[src/rtl/mc_ctrl_pkg.sv]
// Shared definitions for the multicycle processor control unit.
//   - state_t      : FSM state encodings (also exported on the debug state port)
//   - OP_*         : primary opcode values (IR[31:26]) the controller recognises
//   - ALUB_*       : alu_src_b select codes
//   - PCSRC_*      : pc_source select codes
//   - ALUOP_*      : alu_op codes
//   - waits_on_memory() : states that stall until mem_ready
package mc_ctrl_pkg;

  typedef enum logic [3:0] {
    S_FETCH  = 4'd0,
    S_DECODE = 4'd1,
    S_MEMADR = 4'd2,
    S_MEMRD  = 4'd3,
    S_MEMWB  = 4'd4,
    S_MEMWR  = 4'd5,
    S_EXEC   = 4'd6,
    S_RWB    = 4'd7,
    S_BRANCH = 4'd8,
    S_JUMP   = 4'd9,
    S_ADDIEX = 4'd10,
    S_ADDIWB = 4'd11,
    S_TRAP   = 4'd12
  } state_t;

  localparam logic [5:0] OP_RTYPE = 6'h00;
  localparam logic [5:0] OP_LW    = 6'h23;
  localparam logic [5:0] OP_SW    = 6'h2B;
  localparam logic [5:0] OP_BEQ   = 6'h04;
  localparam logic [5:0] OP_J     = 6'h02;
  localparam logic [5:0] OP_ADDI  = 6'h08;

  localparam logic [1:0] ALUB_B    = 2'd0;
  localparam logic [1:0] ALUB_FOUR = 2'd1;
  localparam logic [1:0] ALUB_IMM  = 2'd2;

  localparam logic [1:0] PCSRC_ALU    = 2'd0;
  localparam logic [1:0] PCSRC_ALUOUT = 2'd1;
  localparam logic [1:0] PCSRC_JUMP   = 2'd2;

  localparam logic [1:0] ALUOP_ADD   = 2'd0;
  localparam logic [1:0] ALUOP_SUB   = 2'd1;
  localparam logic [1:0] ALUOP_FUNCT = 2'd2;

  // Memory-access states hold in place until the memory reports completion.
  function automatic logic waits_on_memory(input logic [3:0] s);
    return (s == S_FETCH) || (s == S_MEMRD) || (s == S_MEMWR);
  endfunction

endpackage

[src/rtl/mc_ctrl_decode.sv]
// Combinational control-word decode for the multicycle controller.
// Inputs : state (current FSM state, 13-15 decode to all-zero),
//          mem_ready (memory completes this cycle), zero (ALU zero flag).
// Outputs: every datapath control line; anything not driven by a state is 0.
module mc_ctrl_decode
  import mc_ctrl_pkg::*;
(
  input  logic [3:0] state,
  input  logic       mem_ready,
  input  logic       zero,
  output logic       pc_en,
  output logic       iord,
  output logic       mem_read,
  output logic       mem_write,
  output logic       ir_write,
  output logic       reg_dst,
  output logic       mem_to_reg,
  output logic       reg_write,
  output logic       alu_src_a,
  output logic [1:0] alu_src_b,
  output logic       imm_shift,
  output logic [1:0] alu_op,
  output logic [1:0] pc_source,
  output logic       illegal
);

  always_comb begin
    pc_en      = 1'b0;
    iord       = 1'b0;
    mem_read   = 1'b0;
    mem_write  = 1'b0;
    ir_write   = 1'b0;
    reg_dst    = 1'b0;
    mem_to_reg = 1'b0;
    reg_write  = 1'b0;
    alu_src_a  = 1'b0;
    alu_src_b  = ALUB_B;
    imm_shift  = 1'b0;
    alu_op     = ALUOP_ADD;
    pc_source  = PCSRC_ALU;
    illegal    = 1'b0;
    case (state)
      S_FETCH: begin
        // PC+4 is computed every fetch cycle but only committed, together
        // with the IR, in the cycle the instruction word actually arrives.
        mem_read  = 1'b1;
        alu_src_b = ALUB_FOUR;
        ir_write  = mem_ready;
        pc_en     = mem_ready;
      end
      S_DECODE: begin
        // Speculative branch target (PC + imm<<2) into ALUOut.
        alu_src_b = ALUB_IMM;
        imm_shift = 1'b1;
      end
      S_MEMADR: begin
        alu_src_a = 1'b1;
        alu_src_b = ALUB_IMM;
      end
      S_MEMRD: begin
        mem_read = 1'b1;
        iord     = 1'b1;
      end
      S_MEMWB: begin
        reg_write  = 1'b1;
        mem_to_reg = 1'b1;
      end
      S_MEMWR: begin
        mem_write = 1'b1;
        iord      = 1'b1;
      end
      S_EXEC: begin
        alu_src_a = 1'b1;
        alu_op    = ALUOP_FUNCT;
      end
      S_RWB: begin
        reg_write = 1'b1;
        reg_dst   = 1'b1;
      end
      S_BRANCH: begin
        alu_src_a = 1'b1;
        alu_op    = ALUOP_SUB;
        pc_source = PCSRC_ALUOUT;
        pc_en     = zero;
      end
      S_JUMP: begin
        pc_source = PCSRC_JUMP;
        pc_en     = 1'b1;
      end
      S_ADDIEX: begin
        alu_src_a = 1'b1;
        alu_src_b = ALUB_IMM;
      end
      S_ADDIWB: begin
        reg_write = 1'b1;
      end
      S_TRAP: begin
        illegal = 1'b1;
      end
      default: ;
    endcase
  end

endmodule

[src/rtl/multicycle_ctrl.sv]
// Multicycle MIPS-style control unit: state register and next-state logic.
// Inputs : clk, reset (sync, active-high), opcode (IR[31:26]),
//          zero (ALU zero flag), mem_ready (memory completes this cycle).
// Outputs: datapath controls (see mc_ctrl_decode), illegal (TRAP entry
//          pulse), state (debug view of the current FSM state).
// Parameter TRAP_ON_ILLEGAL: unknown opcodes go to TRAP (1) or FETCH (0).
module multicycle_ctrl
  import mc_ctrl_pkg::*;
#(
  parameter bit TRAP_ON_ILLEGAL = 1'b1
) (
  input  logic       clk,
  input  logic       reset,
  input  logic [5:0] opcode,
  input  logic       zero,
  input  logic       mem_ready,
  output logic       pc_en,
  output logic       iord,
  output logic       mem_read,
  output logic       mem_write,
  output logic       ir_write,
  output logic       reg_dst,
  output logic       mem_to_reg,
  output logic       reg_write,
  output logic       alu_src_a,
  output logic [1:0] alu_src_b,
  output logic       imm_shift,
  output logic [1:0] alu_op,
  output logic [1:0] pc_source,
  output logic       illegal,
  output logic [3:0] state
);

  // Held as raw bits so the unused codes 13-15 remain representable and
  // are steered back to FETCH by the default arm below.
  logic [3:0] state_reg;
  logic [3:0] state_next;

  logic pc_en_dec, mem_read_dec, mem_write_dec;
  logic ir_write_dec, reg_write_dec, illegal_dec;

  always_ff @(posedge clk) begin
    if (reset) state_reg <= S_FETCH;
    else       state_reg <= state_next;
  end

  always_comb begin
    state_next = S_FETCH;
    case (state_reg)
      S_FETCH:  state_next = S_DECODE;
      S_DECODE: begin
        case (opcode)
          OP_RTYPE:     state_next = S_EXEC;
          OP_LW, OP_SW: state_next = S_MEMADR;
          OP_BEQ:       state_next = S_BRANCH;
          OP_J:         state_next = S_JUMP;
          OP_ADDI:      state_next = S_ADDIEX;
          default:      state_next = TRAP_ON_ILLEGAL ? S_TRAP : S_FETCH;
        endcase
      end
      // Only lw/sw reach MEMADR, so anything other than lw is a store.
      S_MEMADR: state_next = (opcode == OP_LW) ? S_MEMRD : S_MEMWR;
      S_MEMRD:  state_next = S_MEMWB;
      S_MEMWB:  state_next = S_FETCH;
      S_MEMWR:  state_next = S_FETCH;
      S_EXEC:   state_next = S_RWB;
      S_RWB:    state_next = S_FETCH;
      S_BRANCH: state_next = S_FETCH;
      S_JUMP:   state_next = S_FETCH;
      S_ADDIEX: state_next = S_ADDIWB;
      S_ADDIWB: state_next = S_FETCH;
      S_TRAP:   state_next = S_FETCH;
      default:  state_next = S_FETCH;
    endcase
    if (waits_on_memory(state_reg) && !mem_ready) state_next = state_reg;
  end

  mc_ctrl_decode u_decode (
    .state      (state_reg),
    .mem_ready  (mem_ready),
    .zero       (zero),
    .pc_en      (pc_en_dec),
    .iord       (iord),
    .mem_read   (mem_read_dec),
    .mem_write  (mem_write_dec),
    .ir_write   (ir_write_dec),
    .reg_dst    (reg_dst),
    .mem_to_reg (mem_to_reg),
    .reg_write  (reg_write_dec),
    .alu_src_a  (alu_src_a),
    .alu_src_b  (alu_src_b),
    .imm_shift  (imm_shift),
    .alu_op     (alu_op),
    .pc_source  (pc_source),
    .illegal    (illegal_dec)
  );

  // Architectural side effects are suppressed in the same cycle reset is
  // seen, so an abandoned memory access never reaches the bus.
  assign pc_en     = pc_en_dec     & ~reset;
  assign mem_read  = mem_read_dec  & ~reset;
  assign mem_write = mem_write_dec & ~reset;
  assign ir_write  = ir_write_dec  & ~reset;
  assign reg_write = reg_write_dec & ~reset;
  assign illegal   = illegal_dec   & ~reset;
  assign state     = state_reg;

endmodule

[config.mk]
export PLATFORM = asap7
export DESIGN_NAME = multicycle_ctrl
export DESIGN_NICKNAME = d
export VERILOG_FILES = /design/src/rtl/mc_ctrl_pkg.sv /design/src/rtl/mc_ctrl_decode.sv /design/src/rtl/multicycle_ctrl.sv
export SDC_FILE = /design/constraint.sdc
export NUM_CORES = 1
export LEC_CHECK = 0
export BUFFER_PORTS_ARGS = -buffer_cell BUFx2_ASAP7_75t_R
export CORE_UTILIZATION = 45
export CORNER = TC
export CTS_BUF_LIST = BUFx16f_ASAP7_75t_R
export DETAILED_ROUTE_END_ITERATION = 8
export PLACE_DENSITY = 0.78
export SLEW_MARGIN = 5
export SYNTH_ARGS = -nofsm -noshare
export SYNTH_HDL_FRONTEND = slang
export SYNTH_SLANG_ARGS = --single-unit
[constraint.sdc]
# times in ps, capacitances in fF
create_clock -name clk -period 310 [get_ports clk]
set_input_delay 62 -clock clk [delete_from_list [all_inputs] [get_ports clk]]
set_output_delay 62 -clock clk [all_outputs]
set_load 0.5 [all_outputs]
==> results of run 1 <==
path summary, 6_finish.rpt:
check                                to  slack (ps)                   from
setup / recovery               mem_read           8  state[0]$_SDFFE_PP0N_
hold / removal    state[2]$_SDFFE_PP0N_          47                  reset
setup reg to reg  state[2]$_SDFFE_PP0N_          63  state[0]$_SDFFE_PP0N_
hold reg to reg   state[2]$_SDFFE_PP0N_          96  state[2]$_SDFFE_PP0N_
cell type report:
class                           count  area (µm²)
Clock buffer                        3       0.962
Fill cell                         120        6.53
Inverter                           12       0.671
Multi-Input combinational cell     57        6.40
Sequential cell                     4        1.18
Tap cell                           32       0.933
Timing Repair Buffer               33        2.45
power breakdown:
group / internal [mW] / total [mW] / leakage [nW] / switching [mW]
Sequential: 0.0257 / 0.0380 / 0.952 / 0.0123
Combinational: 0.0732 / 0.138 / 9.58 / 0.0644
Clock: 0.0665 / 0.0780 / 1.53 / 0.0115
timing repair:
item	CTS	global route
gates resized for setup	0	1
hold endpoints to repair	0	0
setup endpoints to repair	0	1
kinds of logic after synthesis:
| family | Yosys count | synth area share |
|---|---|---|
| and+or+nand+nor | 34 | 0.377 |
| AOI/OAI and AO/OA | 19 | 0.261 |
| buffers and inverters | 19 | 0.164 |
| DFF | 4 | 0.129 |
| xor gates and xnor gates | 3 | 0.0548 |
| adders and majority gates | 1 | 0.0145 |
cell usage after synthesis, drive strengths merged:
library cell	number
NOR3	1
AO32	2
OR3	4
AND2	6
AND5	1
AO211	1
AO21	6
OA221	1
NAND3	3
AND4	4
AND3	5
OR2	1
DFFHQN	4
OR4	4
NAND2	2
MAJ	1
XOR2	1
AO33	1
AOI21	1
OA21	2
NOR2	3
OA211	4
AOI221	1
INV	12
XNOR2	2
BUF	7
per-layer routing:
metal / vias up / part of all wire
M7: - / 0
M6: 0 / 0
M5: 0 / 0.038
M4: 17 / 0.12
M3: 81 / 0.50
M2: 460 / 0.34
M1: 346 / -
critical path: cells and delay by family, from the launching register on:
family	cells	cell delay [ps]
AND/OR/NAND/NOR	2	55
AO/OA/AOI/OAI	1	38
buffers and inverters	1	20
flip-flops	1	92
through the flow:
step	setup WS (ps)	area, µm²	instances	util
2_1_floorplan	68.5	9.05	80	-
3_3_place_gp	43.8	11.6	138	0.607
3_5_place_dp	40.4	11.6	138	0.607
4_1_cts	5.47	12.6	141	0.658
5_1_grt	2.16	12.6	141	0.659
6_report	8.19	12.6	141	0.659
==> flow_summary.ini, run 1 <==
[outcome]
outcome = complete, no violations

[worst_setup_path]
crit_type = reg2out
r2r_cells = 4
worst_setup_path_end_kind = primary output
slowest_stage = DFFHQNx1
startpoint_type = flop
cp.arrival_ps = 240
cp.required_ps = 248
max_stage_delay_ps = 92
path_cells = AND2x2 -> NOR2x1 -> OA211x2 -> BUFx2
cp_max_fo = 13

[grt]
grt_pass1_vias = 836
m3_usage = 0.133
grt_use_total = 0.0628
grt.overflow.total = 0
gr-usage-m4 = 0.0210
grt_first_pass_wirelength_um = 351
grt_max_degree = 14
busiest_layer = M3
grt_util_m2 = 0.129

[floorplan]
num_rows = 16
num_io_pins = 31
die_w_um = 6.49
initial_core_util = 0.473
core-area_um2 = 19.1
die-area_um2 = 42.1
die_h_um = 6.49

[placed_design]
hpwl_um = 173
gp_congestion = 0.511
io_buffers = 30

[routing]
route.m3.wl_um = 105
avgRoutedWirePerCell_um = 1.50
final_antenna_net_count = 0
m4_length_um = 26
drt-m2-wl_um = 72
vias = 904
drcViolationCount = 0
first_iter_violations = 10
drtPass1Iterations = 2
vias_per_cell = 6.41
routed_wl_um = 212

[timing]
tns_ps = 0
setup_viol = 0
fin_skew_ps = 0.589
whs_ps = 47.4
fmax_mhz = 3310
period_share = 0.974
tightest_slew_ps = 105
final_hold_viol_count = 0
period_needed_ps = 302
slew_viol_final = 0
relSlewSlack = 0.671
rsz0062_at_grt = no

[clock_network]
clock_sinks = 4
clock_path_buffers = 2
cts_setup_buffers = 0
clockRootBuffer = BUFx16f
cts_hold_buf = 0
clk_latency_ps = 33
cts_buffers = 3
htreeDepth = 1
cts_tree = done
clkTransAtPathRegs_ps = 6

[yosys]
synthCells = 80
syn_area_um2 = 9.05
synth_seq_cells = 4
synth_nets = 90
yosysWarnings = 1
syn_area_per_cell_um2 = 0.113
ys_seq_area_frac = 0.129
yosys.area.top_type = DFFHQNx1
yosysUniqueCellTypes = 31
synth_area_leaders = DFFHQNx1, BUFx6f, AND2x2
synth_top_cell_area_share = 0.129

[finish]
syn2layout_area_growth_pct = 39.1
diodes = 0
largest_register_ffs = 4
fin_nets = 121
drive_gt1_frac = 0.550
mostFrequentLayoutCell = BUFx2
layout_common_cells = BUFx2, INVx1, AND2x2, AO21x1, AND3x1

[hold_path]
hold_path.class = in2reg
min_path_cells = 2

[pwr]
power.total_mw = 0.254
power_density_mw_per_mm2 = 20100
leakage_nw = 12.1
irDropWorstVdd_uv = 10200

[flow_run]
maxCapViolations = 0
(Power assumes the default switching activity.)
==> run 2: changes to the inputs <==
--- a/config.mk
+++ b/config.mk
@@ -10,7 +10,7 @@
 export CORNER = TC
 export CTS_BUF_LIST = BUFx16f_ASAP7_75t_R
 export DETAILED_ROUTE_END_ITERATION = 8
-export PLACE_DENSITY = 0.78
+export PLACE_DENSITY = 0.84
 export SLEW_MARGIN = 5
 export SYNTH_ARGS = -nofsm -noshare
 export SYNTH_HDL_FRONTEND = slang
==> flow_summary.ini, run 2 (synthesis results as in run 1) <==
[clock_network]
cts_buffers = 3
clockRootBuffer = BUFx16f
clock_sinks = 4
cts_setup_buffers = 0
htreeDepth = 1
ctsResizeCount = 0
clk_latency_ps = 33
clock_path_buffers = 2
cts_tree = done
cts_hold_buf = 0
clkTransAtPathRegs_ps = 7

[timing]
final_hold_viol_count = 0
setup_viol = 0
period_share = 0.984
slew_viol_final = 0
whs_ps = 47.0
fin_skew_ps = 0.760
rsz0062_at_grt = no
fmax_mhz = 3280
period_needed_ps = 305
tns_ps = 0
tightest_slew_ps = 110
relSlewSlack = 0.657

[placed_design]
dpl_cell_area_um2 = 11.6
io_buffers = 30
hpwl_um = 175
gp_congestion = 0.491

[finish]
drive_gt1_frac = 0.541
diodes = 0
layout.area.seq_um2 = 1.17
syn2layout_area_growth_pct = 39.0
largest_register_ffs = 4
fill_cells = 129
multiInputGateArea_um2 = 6.40
layout_common_cells = BUFx2, INVx1, AND2x2, AO21x1, AND3x1
fin_nets = 121
fin_util = 0.658
mostFrequentLayoutCell = BUFx2
postLayoutCellArea_um2 = 12.6

[grt]
grt.overflow.total = 0
grt_pass1_vias = 854
grt_use_total = 0.0640
grt_first_pass_wirelength_um = 359
grt_max_degree = 14

[routing]
top_layer_used = M5
drcViolationCount = 0
route.m3.wl_um = 101
routed_wl_um = 222
avgRoutedWirePerCell_um = 1.57
m4_length_um = 27
vias = 877
drt-m2-wl_um = 86
first_iter_violations = 31
vias_per_cell = 6.22
drtPass1Iterations = 2
final_antenna_net_count = 0

[pwr]
p_seq_frac = 0.147
power_density_mw_per_mm2 = 20300
leakage_nw = 12.0
comb_power_share = 0.546
power.total_mw = 0.256
internal_power_mw = 0.165
irDropWorstVdd_uv = 7850
power.switching_mw = 0.0905
sw_frac_of_total = 0.354
p_clk_frac = 0.307

[worst_setup_path]
startpoint_type = flop
path_cells = AND2x2 -> NOR2x1 -> OA211x2 -> BUFx2
cp.required_ps = 248
r2r_cells = 5
crit_type = reg2out
cp_max_fo = 13
cp.arrival_ps = 243
max_stage_delay_ps = 94
slowest_stage = DFFHQNx1
worst_setup_path_end_kind = primary output

[floorplan]
num_io_pins = 31
die_w_um = 6.49
die-area_um2 = 42.1
core-area_um2 = 19.1
initial_core_util = 0.473
die_h_um = 6.49
num_rows = 16

[outcome]
outcome = complete, no violations

[hold_path]
min_path_cells = 2
hold_path.class = in2reg

[flow_run]
maxCapViolations = 0
## run 2: path summary, 6_finish.rpt
check                        start                     to  slack [ps]
max          state[0]$_SDFFE_PP0N_               mem_read           5
min                          reset  state[2]$_SDFFE_PP0N_          47
max reg2reg  state[2]$_SDFFE_PP0N_  state[2]$_SDFFE_PP0N_          52
min reg2reg  state[2]$_SDFFE_PP0N_  state[2]$_SDFFE_PP0N_         113
## run 2: stage by stage
step / instances / setup WS [ps]
3_3_place_gp: 138 / 45.8
3_5_place_dp: 138 / 43.4
2_1_floorplan: 80 / 68.5
6_report: 141 / 4.84
5_1_grt: 141 / 3.02
4_1_cts: 141 / 7.60
## run 2: power groups by stage
stage / combinational [mW] / clock (mW) / sequential (mW)
floorplan: 0.120 / 0 / 0.0320
global placement: 0.137 / 0 / 0.0374
detailed placement: 0.139 / 0 / 0.0378
CTS: 0.140 / 0.0787 / 0.0376
global route: 0.145 / 0.0796 / 0.0380
finish: 0.140 / 0.0785 / 0.0377
## run 2: critical path: cells and delay by family, from the launching register on
family,cells,cell delay (ps)
compound gates,1,38
flops,1,94
simple gates,2,55
buf+inv,1,20
## run 2: area by class of cell
cell class | instances | area share
multi-input combinational | 57 | 0.509
sequential | 4 | 0.0927
tap | 32 | 0.0742
clock buffer | 3 | 0.0765
timing repair buffer | 33 | 0.195
inverter | 12 | 0.0533
## run 2: routing by layer
layer / track usage / up-vias
M3: 0.131 / 64
M7: 0 / -
M2: 0.138 / 458
M1: - / 346
M5: 0.0246 / 0
M4: 0.0180 / 9
M6: 0 / 0
==> run 3: changes to the inputs <==
==> constraint.sdc (replaced) <==
# times in ps, capacitances in fF
create_clock -name clk -period 300 [get_ports clk]
set_input_delay 60 -clock clk [delete_from_list [all_inputs] [get_ports clk]]
set_output_delay 60 -clock clk [all_outputs]
set_load 0.5 [all_outputs]
==> flow_summary.ini, run 3 (synthesis results as in run 1) <==
[finish]
largest_register_ffs = 4
mostFrequentLayoutCell = BUFx2
fin_nets = 122
syn2layout_area_growth_pct = 39.9
diodes = 0
layout_common_cells = BUFx2, INVx1, AND2x2, AO21x1, AND3x1
drive_gt1_frac = 0.545

[timing]
fin_skew_ps = 0.643
period_share = 0.979
rsz0062_at_grt = no
tightest_slew_ps = 63.7
relSlewSlack = 0.801
slew_viol_final = 0
final_hold_viol_count = 0
fmax_mhz = 3410
period_needed_ps = 294
tns_ps = 0
setup_viol = 0

[routing]
drtPass1Iterations = 4
avgRoutedWirePerCell_um = 1.55
vias = 829
final_antenna_net_count = 0
drcViolationCount = 0
routed_wl_um = 220
first_iter_violations = 44
vias_per_cell = 5.84

[hold_path]
hold_path.class = in2reg
min_path_cells = 2

[outcome]
outcome = complete, no violations

[grt]
grt.overflow.total = 0
grt_max_degree = 13
grt_use_total = 0.0674
grt_first_pass_wirelength_um = 367
grt_pass1_vias = 807

[clock_network]
clock_sinks = 4
cts_setup_buffers = 0
ctsResizeCount = 0
clkTransAtPathRegs_ps = 6
clock_path_buffers = 2
htreeDepth = 1
cts_buffers = 3
clk_latency_ps = 33
cts_tree = done
cts_hold_buf = 0
clockRootBuffer = BUFx16f

[floorplan]
num_io_pins = 31
core-area_um2 = 19.1
die_w_um = 6.49
initial_core_util = 0.473
die_h_um = 6.49
die-area_um2 = 42.1
num_rows = 16

[pwr]
internal_power_mw = 0.172
leakage_nw = 12.1
comb_power_share = 0.570
power.switching_mw = 0.0935
p_seq_frac = 0.127
power.total_mw = 0.266
p_clk_frac = 0.302
power_density_mw_per_mm2 = 21000
irDropWorstVdd_uv = 8810
sw_frac_of_total = 0.352

[worst_setup_path]
startpoint_type = flop
cp_max_fo = 11
r2r_cells = 5
worst_setup_path_end_kind = primary output
cp.arrival_ps = 234
cp.required_ps = 240
crit_type = reg2out

[flow_run]
maxCapViolations = 0

[placed_design]
io_buffers = 30
gp_congestion = 0.486
hpwl_um = 181
[run 3: final cells by class]
| cell class | count | area [µm²] |
|---|---|---|
| repair buffers | 34 | 2.54 |
| inverters | 12 | 0.671 |
| clock buffers | 3 | 0.962 |
| flip-flops and latches | 4 | 1.17 |
| fillers | 115 | 6.46 |
| multi-input cells | 57 | 6.40 |
| well taps | 32 | 0.933 |
[run 3: layer usage]
layer,track usage,wire length (µm),vias to the layer above
M4,0.0340,26,7
M7,0,0,-
M6,0,0,0
M3,0.142,104,52
M5,0.0164,7,0
M2,0.135,81,423
M1,-,-,347
[run 3: per-stage QoR]
| stage | setup slack (ps) | util | instances | hold slack (ps) | instance area [µm²] |
|---|---|---|---|---|---|
| after floorplan | 60.5 | - | 80 | 58.1 | 9.05 |
| after global placement | 45.4 | 0.612 | 139 | 81.3 | 11.7 |
| after detailed placement | 42.2 | 0.612 | 139 | 83.3 | 11.7 |
| after CTS | 6.59 | 0.662 | 142 | 48.1 | 12.7 |
| after global routing | 0.317 | 0.662 | 142 | 49.7 | 12.7 |
| final | 6.39 | 0.662 | 142 | 47.3 | 12.7 |
[run 3: worst paths after layout]
path | from | end | slack (ps)
max | state[3]$_SDFFE_PP0N_ | reg_write | 6
min | reset | state[2]$_SDFFE_PP0N_ | 47
max reg2reg | state[2]$_SDFFE_PP0N_ | state[2]$_SDFFE_PP0N_ | 57
min reg2reg | state[2]$_SDFFE_PP0N_ | state[2]$_SDFFE_PP0N_ | 104
[run 3: worst max-delay path, stage by stage, from the launching register on]
cell	delay, ps
DFFHQNx1	60
BUFx3	36
AND2x2	28
OA211x2	32
OA21x2	24
BUFx2	18
[run 3: power by group through the flow]
| stage | Clock, mW | Sequential (mW) | Combinational, mW |
|---|---|---|---|
| 6_report | 0.0804 | 0.0339 | 0.152 |
| 5_1_grt | 0.0820 | 0.0343 | 0.158 |
| 4_1_cts | 0.0809 | 0.0339 | 0.152 |
| 3_5_place_dp | 0 | 0.0342 | 0.151 |
| 3_3_place_gp | 0 | 0.0339 | 0.149 |
| 2_1_floorplan | 0 | 0.0330 | 0.124 |
